## src/rtl/shift_stage_skid.sv

```systemverilog
// One handshaked stage of a pipelined logical-left barrel shifter, behind a 2-entry skid buffer.
// Optional transfer/stall counters are enabled by defining SHIFT_STAGE_CNT_EN.
module shift_stage_skid #(
    parameter int unsigned DATA_W  = 32,
    parameter int unsigned AMT_W   = 5,
    parameter int unsigned SHIFT   = 2,
    parameter int unsigned SEL_BIT = 1
) (
    input  logic              clk,
    input  logic              rst,
    input  logic              in_valid,
    output logic              in_ready,
    input  logic [DATA_W-1:0] in_data,
    input  logic [AMT_W-1:0]  in_amt,
    output logic              out_valid,
    input  logic              out_ready,
    output logic [DATA_W-1:0] out_data,
    output logic [AMT_W-1:0]  out_amt
`ifdef SHIFT_STAGE_CNT_EN
    ,
    output logic [15:0]       xfer_cnt,
    output logic [15:0]       stall_cnt
`endif
);

    typedef enum logic [1:0] {StEmpty, StOne, StFull} state_e;

    state_e              r_state;
    state_e              w_state_next;
    logic                w_in_xfer;
    logic                w_out_xfer;
    logic                w_load_m;
    logic                w_load_s;
    logic                w_m_from_s;
    logic [DATA_W-1:0]   w_shifted;
    logic [DATA_W-1:0]   r_m_data;
    logic [DATA_W-1:0]   r_s_data;
    logic [AMT_W-1:0]    r_m_amt;
    logic [AMT_W-1:0]    r_s_amt;

    // A shift distance >= DATA_W naturally yields zero.
    assign w_shifted  = in_amt[SEL_BIT] ? (in_data << SHIFT) : in_data;

    assign in_ready   = (r_state != StFull);
    assign out_valid  = (r_state != StEmpty);
    assign out_data   = r_m_data;
    assign out_amt    = r_m_amt;
    assign w_in_xfer  = in_valid && in_ready;
    assign w_out_xfer = out_valid && out_ready;

    always_comb begin
        w_state_next = r_state;
        w_load_m     = 1'b0;
        w_load_s     = 1'b0;
        w_m_from_s   = 1'b0;
        unique case (r_state)
            StEmpty: begin
                if (w_in_xfer) begin
                    w_load_m     = 1'b1;
                    w_state_next = StOne;
                end
            end
            StOne: begin
                if (w_in_xfer && w_out_xfer) begin
                    w_load_m = 1'b1;
                end else if (w_out_xfer) begin
                    w_state_next = StEmpty;
                end else if (w_in_xfer) begin
                    w_load_s     = 1'b1;
                    w_state_next = StFull;
                end
            end
            StFull: begin
                if (out_ready) begin
                    w_m_from_s   = 1'b1;
                    w_state_next = StOne;
                end
            end
            default: w_state_next = StEmpty;
        endcase
    end

    always_ff @(posedge clk or posedge rst) begin
        if (rst) begin
            r_state <= StEmpty;
        end else begin
            r_state <= w_state_next;
        end
    end

    always_ff @(posedge clk or posedge rst) begin
        if (rst) begin
            r_m_data <= '0;
            r_m_amt  <= '0;
            r_s_data <= '0;
            r_s_amt  <= '0;
        end else begin
            if (w_load_m) begin
                r_m_data <= w_shifted;
                r_m_amt  <= in_amt;
            end else if (w_m_from_s) begin
                r_m_data <= r_s_data;
                r_m_amt  <= r_s_amt;
            end
            if (w_load_s) begin
                r_s_data <= w_shifted;
                r_s_amt  <= in_amt;
            end
        end
    end

`ifdef SHIFT_STAGE_CNT_EN
    logic w_stall;
    assign w_stall = out_valid && !out_ready;

    // Transfer count wraps; stall count saturates.
    always_ff @(posedge clk or posedge rst) begin
        if (rst) begin
            xfer_cnt  <= '0;
            stall_cnt <= '0;
        end else begin
            if (w_out_xfer) begin
                xfer_cnt <= xfer_cnt + 16'd1;
            end
            if (w_stall && (stall_cnt != 16'hFFFF)) begin
                stall_cnt <= stall_cnt + 16'd1;
            end
        end
    end
`endif

endmodule

```

## config.mk

```make
export PLATFORM = ihp-sg13g2
export DESIGN_NAME = shift_stage_skid
export DESIGN_NICKNAME = d
export VERILOG_FILES = /design/src/rtl/shift_stage_skid.sv
export SDC_FILE = /design/constraint.sdc
export NUM_CORES = 1
export LEC_CHECK = 0
export ABC_AREA = 1
export BUFFER_PORTS_ARGS = -buffer_cell sg13g2_buf_2
export CORE_MARGIN = 20
export CORE_UTILIZATION = 48
export DETAILED_ROUTE_END_ITERATION = 8
export PLACE_DENSITY_LB_ADDON = 0.15
export SLEW_MARGIN = 20
export SYNTH_ARGS = -nofsm -noshare
export SYNTH_HDL_FRONTEND = slang
export SYNTH_SLANG_ARGS = --single-unit
```

## constraint.sdc

```tcl
create_clock -name clk -period 2.2 [get_ports clk]
set_clock_uncertainty 0.15 [all_clocks]
set_input_delay 0.44 -clock clk [delete_from_list [all_inputs] [get_ports clk]]
set_output_delay 0.44 -clock clk [all_outputs]
set_load 0.1 [all_outputs]
```

## ihp-sg13g2_excerpts/config.mk

```make
# Some lines of ihp-sg13g2/config.mk
# The design's config.mk overrides what is set with ?=.
export DONT_USE_CELLS += \
sg13g2_lgcp_1 \
sg13g2_sighold \
sg13g2_slgcp_1 \
sg13g2_dfrbp_2
export CORE_MARGIN ?= 17.5
export PLACE_DENSITY ?= 0.65
export MIN_ROUTING_LAYER    ?= Metal2
export MAX_ROUTING_LAYER    ?= Metal5
```

## ihp-sg13g2_excerpts/tech.lef

```lef
# Some lines of ihp-sg13g2/lef/sg13g2_tech.lef
LAYER Metal2
  TYPE ROUTING ;
  DIRECTION VERTICAL ;
  PITCH 0.48 ;
  WIDTH 0.20 ;
END Metal2
LAYER Metal3
  TYPE ROUTING ;
  DIRECTION HORIZONTAL ;
  PITCH 0.42 ;
  WIDTH 0.20 ;
END Metal3
LAYER Metal4
  TYPE ROUTING ;
  DIRECTION VERTICAL ;
  PITCH 0.48 ;
  WIDTH 0.20 ;
END Metal4
LAYER Metal5
  TYPE ROUTING ;
  DIRECTION HORIZONTAL ;
  PITCH 0.42 ;
  WIDTH 0.20 ;
END Metal5
# Some lines of ihp-sg13g2/lef/sg13g2_stdcell.lef
SITE CoreSite
  CLASS CORE ;
  SIZE 0.48 BY 3.78 ;
END CoreSite
```

## ihp-sg13g2_excerpts/setRC.tcl

```tcl
# Some lines of ihp-sg13g2/setRC.tcl
# Resistance in kohm and capacitance in pF, per um of wire. Final timing uses extracted values instead.
set_layer_rc -layer Metal2 -resistance 2.53519E-03 -capacitance 1.69121E-04
set_layer_rc -layer Metal3 -resistance 1.54329E-03 -capacitance 1.82832E-04
set_layer_rc -layer Metal4 -resistance 6.31424E-04 -capacitance 1.66454E-04
set_layer_rc -layer Metal5 -resistance 6.84051E-04 -capacitance 8.57431E-05
set_wire_rc -signal -resistance 2.07259E-03 -capacitance 1.73072E-04
set_wire_rc -clock -resistance 2.48603E-03 -capacitance 1.44812E-04
```

## ihp-sg13g2_excerpts/cells.lib

```liberty
/* Parts of the Liberty data used for synthesis and timing (excerpt, values as in the source).
   Cells: for some kinds of gate, the type with the most instances after synthesis of the first run.
   Some cells of the worst setup path after synthesis of the first run are included. Delay tables
   are given for some arcs of that path, cut to the rows and columns near its slews and loads. The
   other tables are samples, cut to their first index points. Other cells, attributes and tables are
   omitted. */
/* ihp-sg13g2/lib/sg13g2_stdcell_typ_1p20V_25C.lib */
library (sg13g2_stdcell_typ_1p20V_25C) {
  delay_model : table_lookup;
  capacitive_load_unit (1,pf);
  leakage_power_unit : "1pW";
  time_unit : "1ns";
  voltage_unit : "1V";
  input_threshold_pct_fall : 50;
  input_threshold_pct_rise : 50;
  nom_temperature : 25;
  nom_voltage : 1.2;
  output_threshold_pct_fall : 50;
  output_threshold_pct_rise : 50;
  slew_lower_threshold_pct_fall : 20;
  slew_lower_threshold_pct_rise : 20;
  slew_upper_threshold_pct_fall : 80;
  slew_upper_threshold_pct_rise : 80;
  operating_conditions (sg13g2_stdcell_typ_1p20V_25C) {
    process : 1;
    temperature : 25;
    voltage : 1.2;
  }
  power_lut_template (POWER_7x7ds1) {
    variable_1 : input_transition_time;
    variable_2 : total_output_net_capacitance;
  }
  lu_table_template (TIMING_DELAY_7x7ds1) {
    variable_1 : input_net_transition;
    variable_2 : total_output_net_capacitance;
  }
  power_lut_template (passive_POWER_7x1ds1) {
    variable_1 : input_transition_time;
  }
  cell (sg13g2_buf_8) {
    area : 23.5872;
    pin (X) {
      direction : "output";
      function : "A";
      timing () {
        related_pin : "A";
        timing_sense : positive_unate;
        timing_type : combinational;
        cell_rise (TIMING_DELAY_7x7ds1) {
          index_1 ("0.0186, 0.0966, 0.174");
          index_2 ("0.001, 0.1872, 0.312");
          values ( \
            "0.0558704, 0.128711, 0.172578", \
            "0.0936785, 0.167695, 0.211413", \
            "0.118276, 0.194256, 0.23788" \
          );
        }
      }
    }
    pin (A) {
      direction : "input";
      capacitance : 0.00856578;
    }
  }
  cell (sg13g2_dfrbpq_1) {
    area : 48.9888;
    cell_leakage_power : 510.516;
    pin (Q) {
      direction : "output";
      function : "IQ";
    }
    pin (CLK) {
      direction : "input";
      capacitance : 0.00276968;
      internal_power () {
        rise_power (passive_POWER_7x1ds1) {
          index_1 ("0.0186, 0.0966");
          values ( \
            "0.0110468, 0.0106605" \
          );
        }
      }
    }
    pin (D) {
      direction : "input";
      capacitance : 0.00141962;
    }
    pin (RESET_B) {
      direction : "input";
      capacitance : 0.00508666;
    }
    ff (IQ,IQN) {
      clear : "RESET_B'";
      clocked_on : "CLK";
      next_state : "D";
    }
  }
  cell (sg13g2_inv_2) {
    area : 7.2576;
    pin (Y) {
      direction : "output";
      function : "!(A)";
      timing () {
        related_pin : "A";
        timing_sense : negative_unate;
        timing_type : combinational;
        cell_rise (TIMING_DELAY_7x7ds1) {
          index_1 ("0.0186, 0.0966, 0.174, 0.3294");
          index_2 ("0.001, 0.0468, 0.078");
          values ( \
            "0.0178818, 0.0843021, 0.127549", \
            "0.0336635, 0.126716, 0.171697", \
            "0.0413265, 0.160105, 0.210484", \
            "0.0504743, 0.212087, 0.275556" \
          );
        }
      }
    }
    pin (A) {
      direction : "input";
      capacitance : 0.00567488;
    }
  }
  cell (sg13g2_inv_4) {
    area : 10.8864;
    pin (Y) {
      direction : "output";
      function : "!(A)";
      timing () {
        related_pin : "A";
        timing_sense : negative_unate;
        timing_type : combinational;
        cell_fall (TIMING_DELAY_7x7ds1) {
          index_1 ("0.0186, 0.0966");
          index_2 ("0.001, 0.0936");
          values ( \
            "0.0162646, 0.0721143", \
            "0.0319803, 0.117677" \
          );
        }
      }
    }
    pin (A) {
      direction : "input";
      capacitance : 0.0112211;
    }
  }
  cell (sg13g2_nand2_1) {
    area : 7.2576;
    cell_leakage_power : 81.2456;
    pin (Y) {
      direction : "output";
      function : "!(A*B)";
      timing () {
        related_pin : "A";
        timing_sense : negative_unate;
        timing_type : combinational;
        cell_fall (TIMING_DELAY_7x7ds1) {
          index_1 ("0.0186, 0.0966");
          index_2 ("0.001, 0.0234");
          values ( \
            "0.0301493, 0.124142", \
            "0.0529312, 0.165599" \
          );
        }
      }
      timing () {
        related_pin : "B";
        timing_sense : negative_unate;
        timing_type : combinational;
        cell_rise (TIMING_DELAY_7x7ds1) {
          index_1 ("0.0186, 0.0966");
          index_2 ("0.001, 0.0234");
          values ( \
            "0.0264791, 0.090237", \
            "0.0522366, 0.133473" \
          );
        }
        cell_fall (TIMING_DELAY_7x7ds1) {
          index_1 ("0.0186, 0.0966, 0.174");
          index_2 ("0.001, 0.0234, 0.039");
          values ( \
            "0.0350609, 0.128175, 0.191859", \
            "0.0596944, 0.16506, 0.229528", \
            "0.0739712, 0.196359, 0.264002" \
          );
        }
      }
      internal_power () {
        related_pin : "B";
        rise_power (POWER_7x7ds1) {
          index_1 ("0.0186, 0.0966");
          index_2 ("0.001, 0.0234");
          values ( \
            "0.00191815, 0.00206323", \
            "0.00176814, 0.00192937" \
          );
        }
      }
    }
    pin (A) {
      direction : "input";
      capacitance : 0.00288593;
    }
    pin (B) {
      direction : "input";
      capacitance : 0.00297812;
    }
  }
  cell (sg13g2_nor2_2) {
    area : 10.8864;
    pin (Y) {
      direction : "output";
      function : "!(A+B)";
      timing () {
        related_pin : "B";
        timing_sense : negative_unate;
        timing_type : combinational;
        cell_rise (TIMING_DELAY_7x7ds1) {
          index_1 ("0.0186, 0.0966");
          index_2 ("0.001, 0.0234");
          values ( \
            "0.0310609, 0.0993172", \
            "0.0515849, 0.133242" \
          );
        }
      }
    }
    pin (A) {
      direction : "input";
      capacitance : 0.00580332;
    }
    pin (B) {
      direction : "input";
      capacitance : 0.00560432;
    }
  }
  cell (sg13g2_o21ai_1) {
    area : 9.072;
    cell_leakage_power : 126.64;
    pin (Y) {
      direction : "output";
      function : "!((A1+A2)*B1)";
    }
    pin (A1) {
      direction : "input";
      capacitance : 0.00337155;
    }
    pin (A2) {
      direction : "input";
      capacitance : 0.0033406;
    }
    pin (B1) {
      direction : "input";
      capacitance : 0.00320963;
    }
  }
}
```

* The excerpt's cells in the synthesized netlist of the first run
** Cells by type
- nand2_1 :: number 173, area of all instances 1255.6 µm²
- dfrbpq_1 :: number 76, area of all instances 3723.1 µm²
- o21ai_1 :: number 68, area of all instances 616.9 µm²
- buf_8 :: number 13, area of all instances 306.6 µm²
- inv_4 :: number 3, area of all instances 32.7 µm²
- nor2_2 :: number 1, area of all instances 10.9 µm²
- inv_2 :: number 1, area of all instances 7.3 µm²
- other types (11) :: number 164, area of all instances 1237.4 µm²
- all cells :: number 499, area of all instances 7190.5 µm²

* Slew, load and delay along the worst setup path after synthesis of the first run
Ideal clock, no wire load.
** Start of the path
- Path type :: in2reg
- Arrival at the input port :: 0.4400 ns
** Arcs
- inv_4 :: arc A->Y, transitions rise->fall, input transition 0.0000 ns, fanout 2, load 0.0083 pF, arc delay 0.0164 ns
- nor2_2 :: arc B->Y, transitions fall->rise, input transition 0.0098 ns, fanout 7, load 0.0230 pF, arc delay 0.0943 ns
- nand2_2 :: arc A->Y, transitions rise->fall, input transition 0.1128 ns, fanout 6, load 0.0448 pF, arc delay 0.1718 ns
- inv_2 :: arc A->Y, transitions fall->rise, input transition 0.1497 ns, fanout 5, load 0.0323 pF, arc delay 0.1146 ns
- buf_8 :: arc A->X, transitions rise->rise, input transition 0.0936 ns, fanout 10, load 0.0310 pF, arc delay 0.1041 ns
- nand2_1 :: arc B->Y, transitions rise->fall, input transition 0.0321 ns, fanout 1, load 0.0029 pF, arc delay 0.0472 ns
- nand2_1 :: arc B->Y, transitions fall->rise, input transition 0.0452 ns, fanout 1, load 0.0029 pF, arc delay 0.0413 ns
- nand2_1 :: arc A->Y, transitions rise->fall, input transition 0.0307 ns, fanout 1, load 0.0014 pF, arc delay 0.0356 ns
** At the end point
- Arrival time :: 1.0652 ns
- Required time :: 1.9295 ns
- Path slack :: 0.8643 ns

==> summary.txt, run 1 <==
Tcrit/Tclk final - 0.6637
DR WL/cell - 21.99 microns
Non-Filler Instances - 630
number of I/O pins - 80
Die Y - 162.4 microns
Post-CTS Hold Buffers - 0
initial antenna violation count - 0
placed cell area - 0.007884 sq mm
total CTS buffers - 17
RSZ-0062 raised after global routing - false
core area - 0.01429 sq mm
ANT nets after route - 0
Gates resized, CTS repair - 0
PwrDens - 584.4 mW/mm^2
status - finished, violations left
f_max - 0.6849 GHz
CP max stage delay - 0.22 ns
Highest Signal Layer - Metal4
DRT Pass-1 Iters - 4
Final GP Congestion - 0.5090
switching share of power - 0.3204
CP max FO - 4
final setup fails - 0
Post-Syn Nets - 540
syn_area_per_cell - 14.41 sq um
die area - 0.02637 sq mm
Internal - 3.295 mW
Vias - 3478
worst-margin pin slew - 0.2411 ns
crit end category - primary output
P&R area growth vs syn - 15.39%
setup repair bufs after CTS - 0
Max clock buf depth - 2
crit-path cells - inv_1 > nand2_1 > buf_2
count of cell types in the netlist - 18
class of the most critical setup path - reg -> out
Via density - 5.521
first-pass GRT wire length - 22.48 mm
H-Tree Level Count - 4
Rel. slew slack - 0.9039
synthesized area - 0.007190 sq mm
Ys Warns - 1
DP HPWL - 11.00 mm
WL final - 13.86 mm
dpl cells - 609
Synth Register Bits - 76
CTS Sinks - 76
final instance area - 0.008297 sq mm
vias in the first global route - 3601
Fin. Hold Viols - 0
Worst EP arrival - 0.87 ns
share of layout cells above drive strength 1 - 0.1714
peak supply drop - 7079 uV
delay-heaviest family, CP - buffers and inverters
n_diodes - 0
register area share after synthesis - 0.5178
Max-cap violations - 0
DRT iter0 DRCs - 150
nature of the critical path startpoint - register
clock power share - 0.189
largest net degree at the start of global routing - 17
CTS tree - built
# DRC - 0
GRT overflow - 0
Metal3 WL - 6.246 mm
hold_ws - 0.1240 ns
fin nets - 669
failing checks - fanout limit
Mapped Cells - 499
clk slew on worst S/H paths - 0.03 ns
Root Buffer - buf_4
slowest CP cell - dfrbpq_1
P_sw - 1.553 mW
worst hold path type - in -> reg
max-fanout violation count - 1
Worst-Skew Late Latency - 0.34 ns
Setup TNS - 0 ns
Slew Viols, Final - 0
Total GRT Usage - 0.07487
# Taps - 0
Buf/Inv on CP - 2
CP Data Required Time - 1.61 ns
Row Count - 31
wl on Metal2 - 7.311 mm
Flop pwr share - 0.527
I/O Buffers - 79
setup ws final - 0.7399 ns
Logic pwr share - 0.284
Horiz. Die Dim - 162.4 microns
Static Leak - 410.6 nW
Metal4 wire len - 297 microns
Post-Place Setup Slack - 0.4547 ns
min Tclk post-route - 1.460 ns
Starting Density - 0.5033
[layer usage]
layer / track usage / vias up
Metal5: 0 / -
Metal4: 0 / 0
Metal3: 0.1180 / 57
Metal2: 0.1901 / 1554
Metal1: - / 1867
[power groups by stage]
stage                     clock, mW  combinational [mW]  sequential [mW]
after floorplan                   0               0.477             3.19
after global placement            0                1.37             2.56
after detailed placement          0                1.39             2.57
after CTS                     0.939                1.39             2.56
after global routing          0.992                1.49             2.59
final                         0.918                1.38             2.55
[final cells by class]
| type | count | area (sq um) |
|---|---|---|
| fillers | 835 | 5989 |
| flip-flops and latches | 76 | 3723 |
| multi-input cells | 330 | 2640 |
| repair buffers | 139 | 1154 |
| clock buffers | 17 | 391.9 |
| inverters | 64 | 366.5 |
| clock inverters | 4 | 21.77 |
[per-stage QoR]
stage	utilization	power, mW
finish	0.5808	4.849
global route	0.5808	5.066
CTS	0.5808	4.892
detailed placement	0.5518	3.963
global placement	0.5513	3.938
floorplan	-	3.672
[synthesized netlist by cell type]
library cell   count  area [sq um]
nand2_1          173          1256
nand2_2            5         54.43
inv_1             60         326.6
o21ai_1           68         616.9
nand2b_1           3         27.22
buf_8             13         306.6
nor2_2             1         10.89
nor2_1            30         217.7
buf_4              2         29.03
dfrbpq_1          76          3723
nor2b_2            1         12.70
a21oi_1           30         272.2
inv_4              3         32.66
buf_2              9         81.65
inv_2              1         7.258
nand3_1           19         172.4
dlygate4sd1_1      1         14.52
buf_1              4         29.03
[flip-flops by register name, summed over array words and instances, names as in the netlist]
| register | count |
|---|---|
| out_data | 32 |
| r_s_data | 32 |
| out_amt | 5 |
| r_s_amt | 5 |
| r_state | 2 |
[path summary, 6_finish.rpt]
| check | depth (start not counted) | to | startpoint | slack (ns) |
|---|---|---|---|---|
| setup / recovery | 3 | out_valid | r_state[1] | 0.74 |
| hold / removal | 3 | r_s_amt[3] | in_amt[3] | 0.12 |
| setup reg to reg | 7 | r_s_data[9] | r_state[1] | 0.77 |
| hold reg to reg | 2 | out_data[6] | out_data[6] | 0.14 |
| max in group asynchronous | 4 | out_data[20] | rst | 1.10 |
| min in group asynchronous | 3 | r_s_amt[3] | rst | 0.44 |
[placed cells by master (no fill, tap or decap)]
cell type / n
buf_1: 59
buf_2: 80
inv_1: 64
a21oi_1: 30
nand2_2: 5
buf_8: 16
inv_2: 1
inv_4: 3
buf_4: 1
nor2_2: 1
nand2b_1: 3
nand3_1: 19
nor2_1: 30
o21ai_1: 68
nand2_1: 173
dfrbpq_1: 76
nor2b_2: 1
[worst min-delay path: stages]
cell	delay [ns]
buf_2	0.06
nand2_1	0.04
o21ai_1	0.04
[kinds of logic (layout without fill, tap and decap cells)]
family,count (synthesis),in the layout,synth area share
AO/OA/AOI/OAI,98,98,0.1236
buffers and inverters,93,224,0.1151
flip-flops,76,76,0.5178
AND/OR/NAND/NOR,232,232,0.2435
Note: power is estimated with default switching activity, not from simulation.
==> inputs of run 2 (changes only) <==
ABC_AREA = 0   (was 1)
clock period = 1.3 ns   (was 2.2 ns; I/O delays follow)
==> summary.txt, run 2 <==
status - finished, violations left
failing checks - fanout limit
Register Area - 0.003725 sq mm
Metal2 Resource Use GR - 0.1720
CTS tree - built
largest net degree at the start of global routing - 17
Rel. slew slack - 0.9076
DRT Pass-1 Iters - 4
worst hold path type - in -> async
H-Tree Level Count - 4
dominant cells by area after synthesis - dfrbpq_1 53%, mux2_1 14%, a21oi_1 11%
fillers - 722
Root Buffer - buf_4
Row Count - 31
vias in the first global route - 3215
CP Data Required Time - 1.36 ns
Post-Syn Nets - 390
# DRC - 0
Max clock buf depth - 2
commonest non-fill, non-tap cell in the layout - buf_2
max-fanout violation count - 1
# Taps - 0
CTS Sinks - 76
Fin. Hold Viols - 0
core area - 0.01412 sq mm
CP max stage delay - 0.21 ns
Horiz. Die Dim - 161.1 microns
Vias - 2895
n_diodes - 0
first-pass GRT wire length - 20.75 mm
Static Leak - 411.3 nW
DR WL/cell - 26.22 microns
gr busiest metal - Metal2
nature of the critical path startpoint - register
class of the most critical setup path - reg -> reg
top_reg_cell synth - dfrbpq_1
placed cell area - 0.008070 sq mm
slowest CP cell - dfrbpq_2
count of cell types in the netlist - 21
Ys Warns - 1
synthesized area - 0.007038 sq mm
RSZ-0062 raised after global routing - true
DP HPWL - 10.27 mm
PwrDens - 1176 mW/mm^2
DRT iter0 DRCs - 164
Setup TNS - 0 ns
top-area cell type share of the netlist area - 0.5290
Die Y - 161.1 microns
GRT Metal4 Usage - 0
Max-cap violations - 0
final instance area - 0.008637 sq mm
Mapped Cells - 349
GRT overflow - 0
fin nets - 537
Worst EP arrival - 1.30 ns
final setup fails - 0
number of I/O pins - 80
ANT nets after route - 0
initial antenna violation count - 0
Yosys top cell by area - dfrbpq_1
Via density - 5.813
Tcrit/Tclk final - 0.9569
crit-path cells - nand2b_2 > a21o_1 > o21ai_1 > buf_4 > buf_2 > mux2_1
Slew Viols, Final - 0
Worst Setup SP - r_state[1]
crit end category - register
Post-Place Setup Slack - -0.05962 ns
min Tclk post-route - 1.244 ns
peak supply drop - 13810 uV
syn_area_per_cell - 20.17 sq um
count leader, synth - a21oi_1
clk slew on worst S/H paths - 0.03 ns
setup ws final - 0.05608 ns
RR Startpoint - r_state[1]
global routing usage on Metal3 - 0.1170
WL final - 13.06 mm
register area share after synthesis - 0.5290
CP max FO - 7
Final Util - 0.6117
Worst-Skew Late Latency - 0.33 ns
Synth Register Bits - 76
total CTS buffers - 17
hold_ws - 0.02786 ns
Final GP Congestion - 0.5115
die area - 0.02595 sq mm
Total GRT Usage - 0.07066
f_max - 0.8039 GHz
worst-margin pin slew - 0.2316 ns
Multi-input gate area - 0.002774 sq mm
P&R area growth vs syn - 22.71%
share of layout cells above drive strength 1 - 0.3373
Starting Density - 0.4985
most frequent cells in the layout - 94 x buf_2, 82 x a21oi_1, 75 x dfrbpq_1
Post-synth top cells - 82 x a21oi_1, 76 x dfrbpq_1, 54 x mux2_1
I/O Buffers - 79
==> run 2: final timing paths <==
path	to	cells after the start	slack [ns]
max	out_data[24]	6	0.06
min	r_s_data[14]	2	0.03
max reg2reg	out_data[24]	6	0.06
min reg2reg	r_s_data[9]	2	0.16
max in group asynchronous	out_amt[1]	4	0.60
min in group clk	r_state[0]	3	0.03
==> run 2: layout make-up <==
| cell class | instances | share of cell area |
|---|---|---|
| sequential | 76 | 0.4313 |
| multi-input combinational | 239 | 0.3212 |
| timing repair buffer | 156 | 0.1956 |
| clock buffer | 17 | 0.04538 |
| inverter | 6 | 0.003992 |
| clock inverter | 4 | 0.002521 |
==> run 2: metrics by stage <==
step                instances  power (mW)
floorplan                 349       7.865
CTS                       495       10.24
global placement          468       8.610
finish                    498       10.16
detailed placement        468       8.664
global route              498       10.59
==> run 2: kinds of logic (layout without fill, tap and decap cells) <==
kind of cell | after synthesis | after routing | synth area share
buffers and inverters | 34 | 183 | 0.07786
flip-flops | 76 | 76 | 0.5290
AO/OA/AOI/OAI | 119 | 119 | 0.1755
AND/OR/NAND/NOR | 66 | 66 | 0.07837
multiplexers | 54 | 54 | 0.1392
==> run 2: critical path: cells and delay by family (launching register included) <==
family	cells	cell delay [ns]
muxes	1	0.16
DFF	1	0.21
AOI/OAI and AO/OA	2	0.20
and+or+nand+nor	1	0.14
buffers and inverters	2	0.28
==> run 2: power breakdown <==
group,switching [mW],internal [mW]
clock,0.591,0.934
combinational,2.65,1.15
sequential,0.325,4.50
total,3.57,6.59
==> run 2: repair_timing <==
| item | 4_1_cts | 5_1_grt |
|---|---|---|
| gates resized for setup | 3 | 5 |
| endpoints found under the setup margin | 2 | 31 |
| setup buffers | 1 | 3 |
| hold buffers | 5 | 0 |
| endpoints found under the hold margin | 5 | 0 |
==> run 2: layer usage <==
| metal | wire length, microns | vias to the layer above | part of all wire |
|---|---|---|---|
| Metal1 | - | 1572 | - |
| Metal2 | 6715 | 1286 | 0.51 |
| Metal3 | 6111 | 37 | 0.47 |
| Metal4 | 233 | 0 | 0.018 |
| Metal5 | 0 | - | 0 |
==> inputs of run 3 (changes only) <==
BUFFER_PORTS_ARGS = not set   (was -buffer_cell sg13g2_buf_2)
DONT_BUFFER_PORTS = 1   (was not set)
HOLD_SLACK_MARGIN = 0.08   (was not set)
==> summary.txt, run 3 (synthesized netlist as in run 2, its figures left out) <==
status - finished, violations left
failing checks - fanout limit
Hold Startpoint - in_amt[1]
I/O Buffers - 0
max-fanout violation count - 1
class of the most critical setup path - in -> reg
f_max - 0.7825 GHz
Die Y - 161.1 microns
vias in the first global route - 3172
die area - 0.02595 sq mm
Starting Density - 0.4985
GRT overflow - 0
DRT iter0 DRCs - 105
P&R area growth vs syn - 31.81%
Vias - 3025
most frequent cells in the layout - 82 x a21oi_1, 76 x dlygate4sd3_1, 75 x dfrbpq_1
CP Data Required Time - 1.37 ns
fillers - 660
DP HPWL - 9.846 mm
number of I/O pins - 80
CP max FO - 2
n_diodes - 0
Rel. slew slack - 0.9051
Slew Viols, Final - 0
worst hold path type - in -> reg
crit end category - register
worst-margin pin slew - 0.2378 ns
Final Util - 0.6571
DR WL/cell - 27.34 microns
total CTS buffers - 17
core area - 0.01412 sq mm
initial antenna violation count - 0
WL final - 14.22 mm
Final GP Congestion - 0.5222
hold endpoint - out_data[0]
Max clock buf depth - 2
Multi-input gate area - 0.002776 sq mm
Static Leak - 389.1 nW
H-Tree Level Count - 4
Via density - 5.817
share of layout cells above drive strength 1 - 0.2269
Hold Path Cell Cnt - 3
setup ws final - 0.02209 ns
largest net degree at the start of global routing - 58
nature of the critical path startpoint - input pin
final setup fails - 0
ANT nets after route - 0
DRT Pass-1 Iters - 4
RR Startpoint - r_state[1]
Root Buffer - buf_4
Fin. Hold Viols - 0
hold_ws - 0.07468 ns
Total GRT Usage - 0.07386
min Tclk post-route - 1.278 ns
peak supply drop - 17620 uV
Setup TNS - 0 ns
first-pass GRT wire length - 21.63 mm
Worst-Skew Late Latency - 0.33 ns
Tcrit/Tclk final - 0.9830
Register Area - 0.003725 sq mm
commonest non-fill, non-tap cell in the layout - a21oi_1
# DRC - 0
Worst EP arrival - 1.34 ns
Post-Place Setup Slack - -0.009540 ns
Row Count - 31
clk slew on worst S/H paths - 0.03 ns
PwrDens - 1107 mW/mm^2
RSZ-0062 raised after global routing - false
Horiz. Die Dim - 161.1 microns
Reg-to-Reg End - out_data[14]
CTS tree - built
fin nets - 559
Register-to-Register Setup Slack - 0.07 ns
worst r2r path cells - 6
CTS Sinks - 76
# Taps - 0
Max-cap violations - 0
run 3: cell count changes in the layout (fill, tap and decap cells not counted), sizes merged:
cell         previous run  this run
dlygate4sd3             5        76
buf                   168       118
dlygate4sd2             0         1
run 3: worst max-delay path: stages:
cell,delay (ns)
dlygate4sd3_1,0.40
mux2_1,0.13
dlygate4sd3_1,0.39
a22oi_1,0.10
o21ai_1,0.06
run 3: cell type report:
| type | instances | area share |
|---|---|---|
| inverter | 6 | 0.003716 |
| clock inverter | 4 | 0.002347 |
| multi-input combinational | 239 | 0.2992 |
| sequential | 76 | 0.4015 |
| timing repair buffer | 178 | 0.2509 |
| clock buffer | 17 | 0.04225 |
run 3: per-layer routing:
| layer | global-route usage | vias up | wire [microns] |
|---|---|---|---|
| Metal5 | 0 | - | 0 |
| Metal4 | 0 | 0 | 90 |
| Metal3 | 0.1192 | 28 | 6388 |
| Metal2 | 0.1837 | 1384 | 7738 |
| Metal1 | - | 1613 | - |
run 3: through the flow:
stage / power, mW / area, sq um / std cells
global route: 10.67 / 9277 / 520
global placement: 8.506 / 7524 / 416
detailed placement: 8.562 / 7524 / 416
CTS: 10.30 / 9168 / 512
finish: 10.27 / 9277 / 520
floorplan: 7.865 / 7044 / 349
run 3: worst max path at each step:
stage	start	end	slack [ns]	cells after the start
final	in_data[21]	out_data[21]	0.02	5
after global routing	in_data[3]	r_s_data[3]	0.008	5
after CTS	in_amt[1]	r_s_data[13]	0.0001	4
after detailed placement	out_ready	out_data[12]	-0.01	6
after global placement	out_ready	out_data[14]	0.02	6
after floorplan	rst	out_amt[0]	0.02	1
run 3: where the power goes:
group / switching (mW) / internal (mW)
Combinational: 2.71 / 1.24
Sequential: 0.274 / 4.50
Clock: 0.611 / 0.936
Total: 3.60 / 6.67
run 3: timing repair:
item	in CTS	in global routing
endpoints found under the hold margin	73	3
hold buffers	74	3
gates resized for setup	2	9
pin swaps	0	0
setup buffers	1	5
cloned	0	0
setup endpoints to repair	2	38
